`config.mk`:
```
export PLATFORM = ihp-sg13g2
export DESIGN_NAME = match_flow_ctrl_flat
export DESIGN_NICKNAME = d
export VERILOG_FILES = /design/src/rtl/match_flow_ctrl_if.sv /design/src/rtl/match_flow_ctrl.sv /design/src/flat_wrapper.sv
export SDC_FILE = /design/constraint.sdc
export NUM_CORES = 1
export LEC_CHECK = 0
export ABC_AREA = 1
export BUFFER_PORTS_ARGS = -buffer_cell sg13g2_buf_2
export CAP_MARGIN = 10
export CORE_ASPECT_RATIO = 1.75
export CORE_MARGIN = 25
export CORE_UTILIZATION = 55
export CTS_BUF_LIST = sg13g2_buf_2
export DETAILED_ROUTE_END_ITERATION = 10
export GPL_TIMING_DRIVEN = 0
export PLACE_DENSITY = 0.75
export SETUP_SLACK_MARGIN = 0.05
export SYNTH_ARGS = -nofsm -noshare
export SYNTH_HDL_FRONTEND = slang
export SYNTH_SLANG_ARGS = --single-unit
export TNS_END_PERCENT = 20
```
`constraint.sdc`:
```
create_clock -name basys3_clk -period 3.86 [get_ports basys3_clk]
set_clock_uncertainty 0.05 [all_clocks]
set_input_delay 0 -clock basys3_clk [delete_from_list [all_inputs] [get_ports basys3_clk]]
set_output_delay 0 -clock basys3_clk [all_outputs]
set_load 0.02 [all_outputs]
```
`src/rtl/match_flow_ctrl_if.sv`:
```
// Handshake bundle between the match controller and the rest of the OLED game.
// Pulses flow from the button/collision logic (master) into the controller (slave);
// scores and screen-select flow back out to the renderers.
interface match_flow_ctrl_if;
    localparam int unsigned SCORE_W  = 3;
    localparam int unsigned SCREEN_W = 2;
    localparam int unsigned WINNER_W = 2;

    logic                start_pulse;
    logic                restart_pulse;
    logic                point_p1;
    logic                point_p2;
    logic [SCORE_W-1:0]  score1;
    logic [SCORE_W-1:0]  score2;
    logic [SCREEN_W-1:0] screen_sel;
    logic                game_active;
    logic                point_flash;
    logic [WINNER_W-1:0] winner;

    modport master (
        output start_pulse, restart_pulse, point_p1, point_p2,
        input  score1, score2, screen_sel, game_active, point_flash, winner
    );

    modport slave (
        input  start_pulse, restart_pulse, point_p1, point_p2,
        output score1, score2, screen_sel, game_active, point_flash, winner
    );
endinterface

```
`src/rtl/match_flow_ctrl.sv`:
```
// Match sequencing controller: owns both scores and selects the screen family
// (title / live game / game-over). Optional macro GAMEOVER_AUTORESTART_EN adds a
// timed return from the game-over banner to the title screen.
module match_flow_ctrl #(
    parameter int unsigned WIN_SCORE       = 5,
    parameter int unsigned HOLD_CYCLES     = 50_000_000,
    parameter int unsigned GAMEOVER_CYCLES = 300_000_000
) (
    input  logic              basys3_clk,
    input  logic              reset,
    match_flow_ctrl_if.slave  bus
);

    localparam int unsigned SCORE_W  = 3;
    localparam int unsigned CNT_W    = 32;
    localparam int unsigned SCREEN_W = 2;
    localparam int unsigned WINNER_W = 2;

    localparam logic [SCORE_W-1:0]  WIN_S     = SCORE_W'(WIN_SCORE);
    localparam logic [CNT_W-1:0]    HOLD_LAST = CNT_W'(HOLD_CYCLES - 1);

    localparam logic [SCREEN_W-1:0] SCR_TITLE = 2'b00;
    localparam logic [SCREEN_W-1:0] SCR_GAME  = 2'b01;
    localparam logic [SCREEN_W-1:0] SCR_OVER  = 2'b10;

    localparam logic [WINNER_W-1:0] WIN_NONE  = 2'b00;
    localparam logic [WINNER_W-1:0] WIN_P1    = 2'b01;
    localparam logic [WINNER_W-1:0] WIN_P2    = 2'b10;

    localparam bit CFG_OK = (WIN_SCORE >= 1) && (WIN_SCORE <= 7) &&
                            (HOLD_CYCLES >= 1) && (GAMEOVER_CYCLES >= 1);

    // Reject parameter sets the score width or counters cannot represent.
    if (!CFG_OK) begin : g_cfg_err
        $error("match_flow_ctrl: illegal WIN_SCORE/HOLD_CYCLES/GAMEOVER_CYCLES");
    end

    typedef enum logic [1:0] {
        ST_TITLE,
        ST_PLAY,
        ST_HOLD,
        ST_GAMEOVER
    } state_t;

    state_t               state, state_nxt;
    logic [SCORE_W-1:0]   score1, score2, score1_nxt, score2_nxt;
    logic [CNT_W-1:0]     hold_cnt, hold_cnt_nxt;
    logic [SCREEN_W-1:0]  screen_sel, screen_sel_nxt;
    logic                 game_active, game_active_nxt;
    logic                 point_flash, point_flash_nxt;
    logic [WINNER_W-1:0]  winner, winner_nxt;
    logic                 p1_only_c, p2_only_c;

`ifdef GAMEOVER_AUTORESTART_EN
    localparam logic [CNT_W-1:0] GO_LAST = CNT_W'(GAMEOVER_CYCLES - 1);
    logic [CNT_W-1:0]     go_cnt, go_cnt_nxt;
`endif

    // Scores never pass the winning value, so they cannot wrap.
    function automatic logic [SCORE_W-1:0] sat_inc(input logic [SCORE_W-1:0] s);
        return (s >= WIN_S) ? WIN_S : s + SCORE_W'(1);
    endfunction

    // A simultaneous double point is ambiguous and is dropped entirely.
    assign p1_only_c = bus.point_p1 & ~bus.point_p2;
    assign p2_only_c = bus.point_p2 & ~bus.point_p1;

    // Next state, scores and counters.
    always_comb begin
        state_nxt    = state;
        score1_nxt   = score1;
        score2_nxt   = score2;
        hold_cnt_nxt = hold_cnt;
`ifdef GAMEOVER_AUTORESTART_EN
        go_cnt_nxt   = go_cnt;
`endif
        case (state)
            ST_TITLE: begin
                if (bus.start_pulse) begin
                    state_nxt  = ST_PLAY;
                    score1_nxt = '0;
                    score2_nxt = '0;
                end
            end
            ST_PLAY: begin
                if (bus.restart_pulse) begin
                    state_nxt = ST_TITLE;
                end else if (p1_only_c || p2_only_c) begin
                    if (p1_only_c) begin
                        score1_nxt = sat_inc(score1);
                    end else begin
                        score2_nxt = sat_inc(score2);
                    end
                    hold_cnt_nxt = '0;
`ifdef GAMEOVER_AUTORESTART_EN
                    go_cnt_nxt   = '0;
`endif
                    if ((score1_nxt == WIN_S) || (score2_nxt == WIN_S)) begin
                        state_nxt = ST_GAMEOVER;
                    end else begin
                        state_nxt = ST_HOLD;
                    end
                end
            end
            ST_HOLD: begin
                if (bus.restart_pulse) begin
                    state_nxt = ST_TITLE;
                end else if (hold_cnt == HOLD_LAST) begin
                    state_nxt = ST_PLAY;
                end else begin
                    hold_cnt_nxt = hold_cnt + CNT_W'(1);
                end
            end
            ST_GAMEOVER: begin
                if (bus.restart_pulse) begin
                    state_nxt = ST_TITLE;
                end
`ifdef GAMEOVER_AUTORESTART_EN
                else if (go_cnt == GO_LAST) begin
                    state_nxt = ST_TITLE;
                end else begin
                    go_cnt_nxt = go_cnt + CNT_W'(1);
                end
`endif
            end
            default: begin
                state_nxt = ST_TITLE;
            end
        endcase
    end

    // Output decode from the upcoming state so every output is a flop.
    always_comb begin
        screen_sel_nxt  = SCR_TITLE;
        game_active_nxt = 1'b0;
        point_flash_nxt = 1'b0;
        winner_nxt      = WIN_NONE;
        case (state_nxt)
            ST_PLAY: begin
                screen_sel_nxt  = SCR_GAME;
                game_active_nxt = 1'b1;
            end
            ST_HOLD: begin
                screen_sel_nxt  = SCR_GAME;
                point_flash_nxt = 1'b1;
            end
            ST_GAMEOVER: begin
                screen_sel_nxt = SCR_OVER;
                winner_nxt     = (score1_nxt > score2_nxt) ? WIN_P1 : WIN_P2;
            end
            default: begin
                screen_sel_nxt = SCR_TITLE;
            end
        endcase
    end

    // State, score, counter and output registers.
    always_ff @(posedge basys3_clk) begin
        if (reset) begin
            state       <= ST_TITLE;
            score1      <= '0;
            score2      <= '0;
            hold_cnt    <= '0;
            screen_sel  <= SCR_TITLE;
            game_active <= 1'b0;
            point_flash <= 1'b0;
            winner      <= WIN_NONE;
`ifdef GAMEOVER_AUTORESTART_EN
            go_cnt      <= '0;
`endif
        end else begin
            state       <= state_nxt;
            score1      <= score1_nxt;
            score2      <= score2_nxt;
            hold_cnt    <= hold_cnt_nxt;
            screen_sel  <= screen_sel_nxt;
            game_active <= game_active_nxt;
            point_flash <= point_flash_nxt;
            winner      <= winner_nxt;
`ifdef GAMEOVER_AUTORESTART_EN
            go_cnt      <= go_cnt_nxt;
`endif
        end
    end

    assign bus.score1      = score1;
    assign bus.score2      = score2;
    assign bus.screen_sel  = screen_sel;
    assign bus.game_active = game_active;
    assign bus.point_flash = point_flash;
    assign bus.winner      = winner;

endmodule

```
`src/flat_wrapper.sv`:
```
// flat-port wrapper written by rule: the top's interface ports become plain ports
module match_flow_ctrl_flat 
#(
    parameter int unsigned WIN_SCORE       = 5,
    parameter int unsigned HOLD_CYCLES     = 50_000_000,
    parameter int unsigned GAMEOVER_CYCLES = 300_000_000
)
  (basys3_clk, reset, bus_start_pulse, bus_restart_pulse, bus_point_p1, bus_point_p2, bus_score1, bus_score2, bus_screen_sel, bus_game_active, bus_point_flash, bus_winner);
  match_flow_ctrl_if bus_i ();
  input  logic basys3_clk;
  input  logic reset;
  input wire logic [$bits(bus_i.start_pulse)-1:0] bus_start_pulse;
  input wire logic [$bits(bus_i.restart_pulse)-1:0] bus_restart_pulse;
  input wire logic [$bits(bus_i.point_p1)-1:0] bus_point_p1;
  input wire logic [$bits(bus_i.point_p2)-1:0] bus_point_p2;
  output wire logic [$bits(bus_i.score1)-1:0] bus_score1;
  output wire logic [$bits(bus_i.score2)-1:0] bus_score2;
  output wire logic [$bits(bus_i.screen_sel)-1:0] bus_screen_sel;
  output wire logic [$bits(bus_i.game_active)-1:0] bus_game_active;
  output wire logic [$bits(bus_i.point_flash)-1:0] bus_point_flash;
  output wire logic [$bits(bus_i.winner)-1:0] bus_winner;
  assign bus_i.start_pulse = bus_start_pulse;
  assign bus_i.restart_pulse = bus_restart_pulse;
  assign bus_i.point_p1 = bus_point_p1;
  assign bus_i.point_p2 = bus_point_p2;
  assign bus_score1 = bus_i.score1;
  assign bus_score2 = bus_i.score2;
  assign bus_screen_sel = bus_i.screen_sel;
  assign bus_game_active = bus_i.game_active;
  assign bus_point_flash = bus_i.point_flash;
  assign bus_winner = bus_i.winner;
  match_flow_ctrl #(.WIN_SCORE(WIN_SCORE), .HOLD_CYCLES(HOLD_CYCLES), .GAMEOVER_CYCLES(GAMEOVER_CYCLES)) u_core (.basys3_clk(basys3_clk), .reset(reset), .bus(bus_i));
endmodule
```
# [Word level (Yosys, flattened, before mapping)]
# Index checks and enable logic that the tools add are counted.
[classes] addsub=3 order_cmp=3 n_eq_ne=13 n_mux=35 n_bitwise=5 reduce_logical=7
[ops] op="$mux W32" count=4
[ops] op="$pmux W32 S2" count=1
[ops] op="$mux W3" count=16
[ops] op="$add A32 B1 Y32 const B" count=1
[ops] op="$eq A32 B26 Y1 const B" count=1
[ops] op="$mux W2" count=7
[ops] op="$pmux W3 S2" count=2
[ops] op="$eq A2 B2 Y1 const B" count=4
[ops] op="$pmux W2 S4" count=1
[ops] op="$add A3 B1 Y3 const B" count=2
[ops] op="$eq A3 B3 Y1 const B" count=2
[ops] op="$ge A3 B3 Y1 const B" count=2
[ops] op="$ne A2 B2 Y1 const B" count=3
[ops] op="$reduce_and A5 Y1" count=1
[ops] op="$eq A2 B1 Y1 const B" count=2
[ops] op="$pmux W2 S2" count=1
[ops] op="$reduce_or A2 Y1" count=2
[ops] op="$gt A3 B3 Y1" count=1
[ops] op="$mux W1" count=3
[ops] op="$not A1 Y1" count=3
[ops] op="$and A1 B1 Y1" count=2
[ops] op="$logic_not A2 Y1" count=1
[ops] op="$logic_or A1 B1 Y1" count=2
[ops] op="$ne A2 B1 Y1 const B" count=1
[ops] op="$reduce_bool A2 Y1" count=1
[totals] regBits=46 in_bits=6 out_inout_bits=12 elab_cells=74

# [Longest topological paths before layout]
# Gate-level depths: netlist of the first run.
[logic_depth] depth_word=15 mapped_depth=15 depth_no_buf=15

# [Worst setup path after synthesis of the first run]
# No wires, ideal clock.
[synth_timing] path_kind="register to register" from="reg u_core.hold_cnt[0]" to="reg u_core.hold_cnt[31]" setup_time_ns=0.118 arrival_time_ns=1.297 required_ns=3.692 slack_ns=2.395 stages_incl_launch_ff=13 n_path_buf=0 period_less_slack_ns=1.465 path_cell_list="dfrbpq_1 -> nand2_2 -> nor2_2 -> nand2_2 -> nor2_2 -> nand3_1 -> nor3_2 -> nand4_1 -> nor3_2 -> nand2_2 -> nor2_2 -> nand3_1 -> nor2b_1"
[synth_via] elab_chain_len=4 word_cells_on_any_way=7 classes_between="add/sub (1); eq/ne (2); mux (3); reduce/logical (1)"
[synth_lines] item="start, declared" line="match_flow_ctrl.sv:47" rtl="logic [CNT_W-1:0] hold_cnt, hold_cnt_nxt;"
[synth_lines] item="start signal, assigned" line="match_flow_ctrl.sv:175" rtl="hold_cnt <= hold_cnt_nxt;"
[synth_lines] item="$add A32 B1 Y32" line="match_flow_ctrl.sv:111" rtl="hold_cnt_nxt = hold_cnt + CNT_W'(1);"
[synth_lines] item="$mux W32" line="match_flow_ctrl.sv:108" rtl="end else if (hold_cnt == HOLD_LAST) begin"
[synth_lines] item="$mux W32" line="match_flow_ctrl.sv:106" rtl="if (bus.restart_pulse) begin"
[synth_lines] item="$pmux W32 S2" line="match_flow_ctrl.sv:77" rtl="case (state)"
# Parallel ways exist; a longest one is shown, timed or not. The select of a mux whose other input is x is not followed.
# A chain may end at the register's enable or synchronous reset.

# [Final worst setup path of the first run]
[layout_timing] from="reg u_core.hold_cnt[19]" to="reg u_core.hold_cnt[15]"
[layout_via] elab_chain_len=3
[layout_lines] item="$eq A32 B26 Y1" line="match_flow_ctrl.sv:108"
[layout_lines] item="$ne A2 B2 Y1 (no source line)"
[layout_lines] item="$reduce_and A5 Y1 (no source line)"
# Every way passes these cells.

==> impl_metrics.py, run 1 <==
metrics = {
    "clock_network": {
        "cts_post_setup_buffers_inserted": 0,
        "cts.sink_count": 46,
        "clock_tree.buffer_depth": 2,
        "cts_max_level": 3,
        "cts.repair.resized": 0,
        "cts_hold_repair.buffers": 1,
        "number_of_buffers_inserted_during_clock_tree_synthesis": 9,
        "cts_tree": "done",
        "clkLatencyLatePin_ps": 250,
        "cts_root_buffer": "sg13g2_buf_2",
        "worst_setup_hold_path_clk_slew_ps": 70,
    },
    "setup_path": {
        "r2r_setup_slack_ps": 1790,
        "worstPathCellList": "nand4_1 > nor3_1 > nand4_1 > nand2_1 > inv_2 > buf_1 > nor2_2 > buf_1 > buf_1 > nand2_1 > a221oi_1",
        "cpLargestDelayFamily": "simple AND/OR/NAND/NOR gates",
        "critical-path-top-cell-by-count": "sg13g2_buf_1",
        "worst_path_max_delay_cell": "sg13g2_dfrbpq_1",
        "timing.critical_path.required_ps": 3910,
        "worst_setup_path_start_kind": "register",
        "cp-end-kind": "register",
        "critical_path_class": "register to register",
        "critPathArrivalTime_ps": 2120,
        "cp.buffers_inverters": 4,
        "critical_path_peak_fanout": 8,
        "crit_path_max_incr_delay_ps": 260,
    },
    "floorplan": {
        "rows": 30,
        "die_footprint_mm2": 0.0197,
        "chipHeight_um": 168,
        "num_io_pins": 18,
        "chipWidth_um": 117,
        "core_mm2": 0.00757,
        "starting_density_of_the_core": 0.576,
        "tapcell.inserted": 0,
    },
    "logic_synthesis": {
        "yosys_warnings": 1,
        "ys_types": 25,
        "synth.avg_cell_area_um2": 14.3,
        "synthesis.area_mm2": 0.00436,
        "synth_seq_area_share": 0.517,
        "synth_cells": 305,
        "yosys_register_bits": 46,
    },
    "finish": {
        "fin_area_mm2": 0.00498,
        "final.fill_count": 410,
        "area_growth_pct": 14.1,
        "instances_no_fill": 383,
        "diode_count": 0,
        "most_common_library_cell_in_the_layout_ignoring_fill_and_taps": "sg13g2_nand2_1",
        "finalNetCount": 389,
        "post_route_cells_drive_above_1_share": 0.104,
        "layout_common_cells": "sg13g2_nand2_1, sg13g2_nor2_1, sg13g2_dfrbpq_1, sg13g2_tiehi, sg13g2_inv_1",
    },
    "place": {
        "place_hpwl_um": 5690,
        "post_dp_cell_area_mm2": 0.00487,
        "place_congestion": 0.498,
        "port_buffers": 16,
        "place.detailed.instances": 371,
    },
    "route": {
        "detailroute.via_count": 2064,
        "routed_wirelength_um": 7000,
        "drt_drc_violations_left": 0,
        "wire_length_per_cell_um": 18.3,
        "wl_metal4_um": 307,
        "ant_nets": 0,
        "metal3_wirelength_from_detailed_routing_um": 2460,
        "drt-pass1-iter-count": 4,
        "routedLengthmetal2_um": 4240,
        "via_per_inst": 5.39,
        "drtIter0Drc": 86,
    },
    "power_and_ir_drop": {
        "power.net_switching_uw": 119,
        "pwr-share-comb": 0.040,
        "intPower_uw": 700,
        "seq_power_share": 0.786,
        "power_density_mw_per_mm2": 165,
        "share_clk_of_total_power": 0.174,
        "power.share.switching": 0.146,
        "peakVddDrop_mv": 1.06,
        "power_leakage_uw": 0.174,
    },
    "job": {
        "drv.max_cap_violation_count": 0,
    },
    "grt": {
        "grt_pass1_vias": 1964,
        "grt_first_pass_wirelength_um": 11800,
        "grt.total_usage": 0.0533,
        "largest_net_degree_at_the_start_of_global_routing": 9,
        "antenna_found_initial": 0,
        "globalRoute.totalOverflow": 0,
    },
    "run_status": {
        "run_status": "finished, final reports clean",
    },
    "timing": {
        "layout_worst_path_cycle_share": 0.537,
        "tightest_slew_ps": 244,
        "fanout_violations": 0,
        "max_slew_margin": 0.903,
        "final_worst_path_period_need_ps": 2070,
        "setup-violations-final": 0,
        "rsz0062_at_grt": "false",
        "drv_slew": 0,
        "hold_viol_final": 0,
        "maxClockFrequency_mhz": 483,
        "totalNegativeSetupSlack_ps": 0,
    },
    "min_path": {
        "worst_hold_path_type": "input port to register",
    },
}
==> per-layer routing <==
layer,global-route usage,up-vias,share of wire
Metal1,-,1130,-
Metal4,0,0,0.044
Metal2,0.160,879,0.60
Metal5,0,-,0
Metal3,0.0645,55,0.35
==> final cells by class <==
type                    count  area, um^2  area share
tie cells                  46         334      0.0671
repair buffers             22         198      0.0397
flip-flops and latches     46        2250       0.453
inverters                  43         236      0.0474
plain buffers               4        29.0     0.00583
clock inverters             2        10.9     0.00219
multi-input cells         211        1830       0.369
clock buffers               9        81.6      0.0164
==> state kept, by name (all words and copies together), names as in the netlist <==
register,flops
u_core.state,2
u_core.bus.score2,3
u_core.bus.point_flash,1
u_core.bus.score1,3
u_core.bus.screen_sel,2
u_core.bus.game_active,1
u_core.hold_cnt,32
u_core.bus.winner,2
==> kinds of logic (layout without fill, tap and decap cells) <==
kind of cell | after synthesis | count (layout) | share of synthesized area
compound gates | 41 | 41 | 0.0924
other cells | 1 | 46 | 0.00166
buf+inv | 47 | 80 | 0.0608
simple gates | 170 | 170 | 0.328
flops | 46 | 46 | 0.517
==> tightest hold or removal path, delay by kind of cell <==
family	cells	cell delay, ps
buffers and inverters	1	60
AO/OA/AOI/OAI	1	140
AND/OR/NAND/NOR	2	110
==> power by group through the flow <==
stage	Combinational [uW]	Sequential (uW)	Clock, uW
after CTS	32.2	643	150
after floorplan	19.8	658	0
after detailed placement	31.5	657	0
after global placement	30.1	657	0
after global routing	37.4	642	167
final	32.7	644	142
==> cells in the mapped netlist <==
master | count | area share
sg13g2_a21o_1 | 1 | 0.0029
sg13g2_a21oi_1 | 15 | 0.031
sg13g2_a221oi_1 | 4 | 0.013
sg13g2_a22oi_1 | 3 | 0.0075
sg13g2_and2_1 | 4 | 0.0083
sg13g2_buf_1 | 4 | 0.0067
sg13g2_dfrbpq_1 | 46 | 0.52
sg13g2_inv_1 | 42 | 0.052
sg13g2_inv_2 | 1 | 0.0017
sg13g2_nand2_1 | 54 | 0.090
sg13g2_nand2_2 | 4 | 0.010
sg13g2_nand2b_1 | 1 | 0.0021
sg13g2_nand2b_2 | 1 | 0.0033
sg13g2_nand3_1 | 8 | 0.017
sg13g2_nand3b_1 | 3 | 0.0087
sg13g2_nand4_1 | 9 | 0.022
sg13g2_nor2_1 | 47 | 0.078
sg13g2_nor2_2 | 5 | 0.012
sg13g2_nor2b_1 | 12 | 0.025
sg13g2_nor2b_2 | 2 | 0.0058
sg13g2_nor3_1 | 17 | 0.035
sg13g2_nor3_2 | 2 | 0.0075
sg13g2_nor4_1 | 1 | 0.0025
sg13g2_o21ai_1 | 18 | 0.037
sg13g2_tiehi | 1 | 0.0017
==> path summary, 6_finish.rpt <==
kind / startpoint / to / cells after the start
hold reg to reg: u_core.hold_cnt[21] / u_core.hold_cnt[21] / 2
setup / recovery: u_core.hold_cnt[19] / u_core.hold_cnt[15] / 11
hold / removal: bus_restart_pulse / u_core.state[0] / 4
setup reg to reg: u_core.hold_cnt[19] / u_core.hold_cnt[15] / 11
==> metrics by stage <==
| stage | hold slack, ps | util | power [uW] | setup WS, ps |
|---|---|---|---|---|
| after global routing | 25.3 | 0.658 | 846 | 1590 |
| final | 47.7 | 0.658 | 819 | 1790 |
| after CTS | 23.2 | 0.658 | 826 | 1820 |
| after floorplan | 142 | - | 678 | 2400 |
| after global placement | 194 | 0.639 | 687 | 2010 |
| after detailed placement | 196 | 0.643 | 688 | 1850 |
Power figures use the tool's default switching activity.
==> run 2: changes to the inputs <==
--- a/config.mk
+++ b/config.mk
@@ -14,7 +14,7 @@
 export CTS_BUF_LIST = sg13g2_buf_2
 export DETAILED_ROUTE_END_ITERATION = 10
 export GPL_TIMING_DRIVEN = 0
-export PLACE_DENSITY = 0.75
+export PLACE_DENSITY = 0.78
 export SETUP_SLACK_MARGIN = 0.05
 export SYNTH_ARGS = -nofsm -noshare
 export SYNTH_HDL_FRONTEND = slang
==> constraint.sdc (replaced) <==
create_clock -name basys3_clk -period 1.7 [get_ports basys3_clk]
set_clock_uncertainty 0.05 [all_clocks]
set_input_delay 0 -clock basys3_clk [delete_from_list [all_inputs] [get_ports basys3_clk]]
set_output_delay 0 -clock basys3_clk [all_outputs]
set_load 0.02 [all_outputs]
==> run 2 against run 1 <==
Sequential cell count is the same. Largest power group unchanged. Cell area up 9.7%. Via count up 11%. First-iteration DRC count grew 120%.
==> impl_metrics.py, run 2 (synthesis results as in run 1) <==
metrics = {
    "clock_network": {
        "cts_max_level": 3,
        "cts.sink_count": 46,
        "clock_tree.buffer_depth": 2,
        "cts_root_buffer": "sg13g2_buf_2",
        "clkLatencyLatePin_ps": 260,
        "cts_tree": "done",
        "number_of_buffers_inserted_during_clock_tree_synthesis": 9,
        "worst_setup_hold_path_clk_slew_ps": 60,
    },
    "timing": {
        "maxClockFrequency_mhz": 593,
        "whs_ps": 49.8,
        "drv_slew": 0,
        "setup-violations-final": 0,
        "layout_worst_path_cycle_share": 0.991,
        "hold_viol_final": 0,
        "max_slew_margin": 0.916,
        "final_worst_path_period_need_ps": 1690,
        "tightest_slew_ps": 212,
        "fanout_violations": 0,
        "rsz0062_at_grt": "true",
    },
    "power_and_ir_drop": {
        "power_density_mw_per_mm2": 345,
        "power.net_switching_uw": 285,
        "intPower_uw": 1600,
        "pwr-share-comb": 0.048,
        "seq_power_share": 0.777,
        "power_leakage_uw": 0.154,
        "share_clk_of_total_power": 0.175,
        "power.share.switching": 0.151,
        "peakVddDrop_mv": 4.19,
        "finalPower_uw": 1880,
    },
    "place": {
        "post_dp_cell_area_mm2": 0.00487,
        "place_hpwl_um": 5840,
        "place_congestion": 0.500,
        "port_buffers": 16,
    },
    "floorplan": {
        "die_footprint_mm2": 0.0197,
        "rows": 30,
        "core_mm2": 0.00757,
        "chipWidth_um": 117,
        "chipHeight_um": 168,
        "num_io_pins": 18,
        "starting_density_of_the_core": 0.576,
        "tapcell.inserted": 0,
    },
    "route": {
        "drtIter0Drc": 185,
        "top_layer": "Metal5",
        "routedLengthmetal2_um": 4720,
        "via_per_inst": 5.41,
        "routed_wirelength_um": 8080,
        "drt_drc_violations_left": 0,
        "wl_metal4_um": 680,
        "detailroute.via_count": 2288,
        "wire_length_per_cell_um": 19.1,
        "drt-pass1-iter-count": 4,
        "metal3_wirelength_from_detailed_routing_um": 2670,
        "ant_nets": 0,
    },
    "grt": {
        "grt.total_usage": 0.0580,
        "grt_pass1_vias": 2132,
        "largest_net_degree_at_the_start_of_global_routing": 9,
        "grt_first_pass_wirelength_um": 12800,
        "antenna_found_initial": 0,
        "globalRoute.totalOverflow": 0,
    },
    "setup_path": {
        "cp-end-kind": "register",
        "critical_path_peak_fanout": 4,
        "critical_path_class": "register to register",
        "cpLargestDelayFamily": "simple AND/OR/NAND/NOR gates",
        "r2r_setup_slack_ps": 10,
        "cp.buffers_inverters": 0,
        "worst_path_max_delay_cell": "sg13g2_dfrbpq_1",
        "critical-path-top-cell-by-count": "sg13g2_nand2_1",
        "worstPathCellList": "nand2_1 > nor2b_2 > nand2_2 > nor2_2 > nand3_1 > nor3_2 > nand4_1 > nor3_2 > nand4_1 > nand2_1 > nand2_1 > nor2b_1",
        "worst_setup_path_start_kind": "register",
        "crit_path_max_incr_delay_ps": 230,
        "timing.critical_path.required_ps": 1780,
        "critPathArrivalTime_ps": 1770,
    },
    "job": {
        "drv.max_cap_violation_count": 0,
    },
    "finish": {
        "max_flop_register": "u_core.hold_cnt",
        "biggestRegsByFlops": "u_core.hold_cnt: 32 flops, u_core.bus.score1: 3 flops, u_core.bus.score2: 3 flops",
        "post_route_cells_drive_above_1_share": 0.217,
        "largest_reg_flops": 32,
        "layout_common_cells": "sg13g2_nand2_1, sg13g2_tiehi, sg13g2_nor2_1",
        "diode_count": 0,
        "fin_area_mm2": 0.00546,
        "area_growth_pct": 25.3,
        "most_common_library_cell_in_the_layout_ignoring_fill_and_taps": "sg13g2_nand2_1",
        "final.fill_count": 369,
        "finalNetCount": 429,
    },
    "min_path": {
        "worst_hold_path_type": "input port to register",
    },
    "run_status": {
        "run_status": "finished, final reports clean",
    },
}
run 2: worst paths after layout:
kind / depth (start not counted) / start / to
setup / recovery: 12 / u_core.hold_cnt[3] / u_core.hold_cnt[31]
hold / removal: 5 / bus_restart_pulse / u_core.state[0]
setup reg to reg: 12 / u_core.hold_cnt[3] / u_core.hold_cnt[31]
hold reg to reg: 2 / u_core.hold_cnt[21] / u_core.hold_cnt[21]
run 2: what timing repair did:
item / 4_1_cts / 5_1_grt
setup buffers: 19 / 25
endpoints found under the hold margin: 4 / 0
gates resized for setup: 21 / 37
pin swaps: 10 / 23
gates cloned: 0 / 0
setup endpoints to repair: 30 / 39
hold buffers: 1 / 0
run 2: tightest hold or removal path: cells and delay by family:
kind | cells | cell delay, ps
AND/OR/NAND/NOR | 2 | 80
AO/OA/AOI/OAI | 1 | 100
buffers and inverters | 2 | 140
run 2: final cells by class:
| type | count | area, um^2 | area share |
|---|---|---|---|
| clock inverter | 2 | 10.9 | 0.00199 |
| buffer | 4 | 30.8 | 0.00565 |
| clock buffer | 9 | 81.6 | 0.0150 |
| sequential | 46 | 2280 | 0.418 |
| tie | 46 | 334 | 0.0611 |
| timing repair buffer | 62 | 537 | 0.0983 |
| inverter | 43 | 263 | 0.0482 |
| multi-input combinational | 211 | 1920 | 0.352 |
run 2: metrics by stage:
step / std cells / utilization / setup TNS [ps] / worst slack (ps)
global placement: 366 / 0.639 / -1150 / -112
detailed placement: 371 / 0.643 / -4060 / -317
floorplan: 350 / - / 0 / 235
global route: 423 / 0.722 / -643 / -117
finish: 423 / 0.722 / 0 / 14.7
CTS: 401 / 0.685 / 0 / 6.22
run 2: power by group through the flow:
stage	logic, uW	clock network [uW]	registers, uW
after floorplan	45.0	0	1490
after global placement	69.0	0	1490
after detailed placement	73.0	0	1490
after CTS	82.0	340	1460
after global routing	101	384	1460
final	89.5	330	1460
run 2: metal layers:
layer,global-route usage,vias to the layer above
Metal1,-,1210
Metal3,0.0698,92
Metal5,0,-
Metal4,0.00448,2
Metal2,0.170,984
==> run 3: changes to the inputs <==
--- a/config.mk
+++ b/config.mk
@@ -10,11 +10,11 @@
 export CAP_MARGIN = 10
 export CORE_ASPECT_RATIO = 1.75
 export CORE_MARGIN = 25
-export CORE_UTILIZATION = 55
-export CTS_BUF_LIST = sg13g2_buf_2
+export CORE_UTILIZATION = 54
+export CTS_BUF_LIST = sg13g2_buf_16
 export DETAILED_ROUTE_END_ITERATION = 10
 export GPL_TIMING_DRIVEN = 0
-export PLACE_DENSITY = 0.78
+export PLACE_DENSITY = 0.77
 export SETUP_SLACK_MARGIN = 0.05
 export SYNTH_ARGS = -nofsm -noshare
 export SYNTH_HDL_FRONTEND = slang
==> run 3 against run 2 <==
The run now ends with setup timing unresolved. Critical path depth fell by 1. Register-to-register slack got worse by 20 ps. Highest routed layer is now Metal4. Die area grew 1.2%. Sequential share of layout area decreased by 2.6 points. First-iteration DRC count fell by 8.6%. Final cell count did not move. Critical endpoint unchanged. Combinational power is 7.5% higher. Non-clock buffer count is the same. Maximum frequency is 0.95% lower.
==> impl_metrics.py, run 3 (synthesis results as in run 1) <==
metrics = {
    "route": {
        "detailroute.via_count": 2343,
        "drt-pass1-iter-count": 4,
        "via_per_inst": 5.54,
        "ant_nets": 0,
        "drt_drc_violations_left": 0,
        "wire_length_per_cell_um": 20.4,
        "drtIter0Drc": 169,
        "routed_wirelength_um": 8620,
    },
    "floorplan": {
        "die_footprint_mm2": 0.0199,
        "chipWidth_um": 118,
        "core_mm2": 0.00787,
        "rows": 31,
        "starting_density_of_the_core": 0.554,
        "chipHeight_um": 169,
        "num_io_pins": 18,
        "tapcell.inserted": 0,
    },
    "grt": {
        "globalRoute.totalOverflow": 0,
        "largest_net_degree_at_the_start_of_global_routing": 9,
        "grt.total_usage": 0.0599,
        "grt_pass1_vias": 2156,
        "antenna_found_initial": 0,
        "grt_first_pass_wirelength_um": 13200,
    },
    "timing": {
        "layout_worst_path_cycle_share": 1.00,
        "maxClockFrequency_mhz": 588,
        "tightest_slew_ps": 228,
        "rsz0062_at_grt": "true",
        "max_slew_margin": 0.909,
        "drv_slew": 0,
        "postLayoutSetupSlackWorst_ps": -1.48,
        "final_worst_path_period_need_ps": 1700,
        "hold_viol_final": 0,
        "setup-violations-final": 1,
        "fanout_violations": 0,
    },
    "finish": {
        "instances_no_fill": 423,
        "biggestRegsByFlops": "u_core.hold_cnt: 32 flops, u_core.bus.score1: 3 flops, u_core.bus.score2: 3 flops",
        "final.fill_count": 360,
        "layout_common_cells": "sg13g2_tiehi, sg13g2_nand2_1, sg13g2_buf_1",
        "max_flop_register": "u_core.hold_cnt",
        "fin_area_mm2": 0.00583,
        "post_route_cells_drive_above_1_share": 0.234,
        "most_common_library_cell_in_the_layout_ignoring_fill_and_taps": "sg13g2_tiehi",
        "largest_reg_flops": 32,
        "finalNetCount": 429,
        "diode_count": 0,
        "area_growth_pct": 33.6,
    },
    "job": {
        "drv.max_cap_violation_count": 0,
    },
    "power_and_ir_drop": {
        "power.net_switching_uw": 394,
        "peakVddDrop_mv": 5.58,
        "pwr-share-comb": 0.036,
        "power_density_mw_per_mm2": 459,
        "power_leakage_uw": 0.161,
        "intPower_uw": 2280,
        "seq_power_share": 0.554,
        "power.share.switching": 0.147,
        "share_clk_of_total_power": 0.410,
    },
    "clock_network": {
        "worst_setup_hold_path_clk_slew_ps": 20,
        "cts_root_buffer": "sg13g2_buf_16",
        "clock_tree.buffer_depth": 2,
        "clkLatencyLatePin_ps": 160,
        "cts_max_level": 3,
        "number_of_buffers_inserted_during_clock_tree_synthesis": 9,
        "cts_tree": "done",
        "cts.sink_count": 46,
    },
    "place": {
        "place.detailed.instances": 371,
        "port_buffers": 16,
        "post_dp_cell_area_mm2": 0.00487,
        "place_hpwl_um": 5740,
        "place_congestion": 0.489,
    },
    "setup_path": {
        "worst_setup_path_start_kind": "register",
        "critPathArrivalTime_ps": 1700,
        "cp-end-kind": "register",
        "critical_path_class": "register to register",
        "critical_path_peak_fanout": 4,
        "timing.critical_path.required_ps": 1700,
    },
    "run_status": {
        "run_status": "finished, violations left",
        "violations_in_the_final_reports": "setup timing",
    },
    "min_path": {
        "worst_hold_path_type": "input port to register",
    },
}
-- run 3: cell types whose count changed in the layout (fill, tap and decap cells not counted), sizes merged --
cell	delta
buf	+1
dlygate4sd3	-1
-- run 3: per-layer routing --
layer	vias up	GRT usage	routed length [um]
Metal1	1222	-	-
Metal3	89	0.0630	2630
Metal2	1032	0.183	5210
Metal5	-	0	0
Metal4	0	0.0102	787
-- run 3: power by group through the flow --
stage	Combinational [uW]	Clock, uW	Sequential [uW]
4_1_cts	83.2	1100	1480
3_3_place_gp	69.0	0	1490
2_1_floorplan	45.0	0	1490
3_5_place_dp	73.7	0	1490
6_report	96.2	1100	1480
5_1_grt	106	1140	1480
-- run 3: path summary, 6_finish.rpt --
| check | startpoint | depth (start not counted) | slack [ps] | end |
|---|---|---|---|---|
| min | reset | 2 | 40 | u_core.hold_cnt[27] |
| max reg2reg | u_core.hold_cnt[4] | 11 | -1 | u_core.hold_cnt[31] |
| max | u_core.hold_cnt[4] | 11 | -1 | u_core.hold_cnt[31] |
| min reg2reg | u_core.hold_cnt[12] | 1 | 250 | u_core.hold_cnt[12] |
-- run 3: final cells by class --
type                            count  area, um^2  share of cell area
Timing Repair Buffer               62         543              0.0931
Inverter                           43         259              0.0445
Clock buffer                        9         408              0.0701
Multi-Input combinational cell    211        1960               0.336
Buffer                              4        30.8             0.00529
Tie cell                           46         334              0.0573
Clock inverter                      2        10.9             0.00187
Sequential cell                    46        2280               0.391
-- run 3: repair_timing --
action                                  in CTS  in global routing
hold endpoints to repair                     0                  0
setup buffers                               27                 22
gates cloned                                 0                  0
hold buffers                                 0                  0
pin swaps                                   12                 20
gates resized for setup                     23                 41
endpoints found under the setup margin      29                 40
-- run 3: metrics by stage --
step / TNS [ps] / total power [uW] / utilization / hold WS (ps) / setup WS [ps]
floorplan: 0 / 1540 / - / 142 / 235
global placement: -587 / 1560 / 0.614 / 194 / -75.6
detailed placement: -3550 / 1560 / 0.618 / 195 / -304
CTS: -5.15 / 2670 / 0.707 / 18.9 / -5.15
global route: -664 / 2730 / 0.740 / 41.1 / -130
finish: -1.48 / 2670 / 0.740 / 41.6 / -1.48
-- run 3: critical path, cell delays in order (launching register included) --
cell and delay (ps):
sg13g2_dfrbpq_1 190, sg13g2_nor2b_2 120, sg13g2_nand2_2 70, sg13g2_nor2_2 90, sg13g2_nand3_1 160, sg13g2_nor3_2 140
sg13g2_nand4_1 200, sg13g2_nor3_2 200, sg13g2_nand2_2 100, sg13g2_nor2_2 80, sg13g2_nand3_1 90, sg13g2_nor2b_1 80
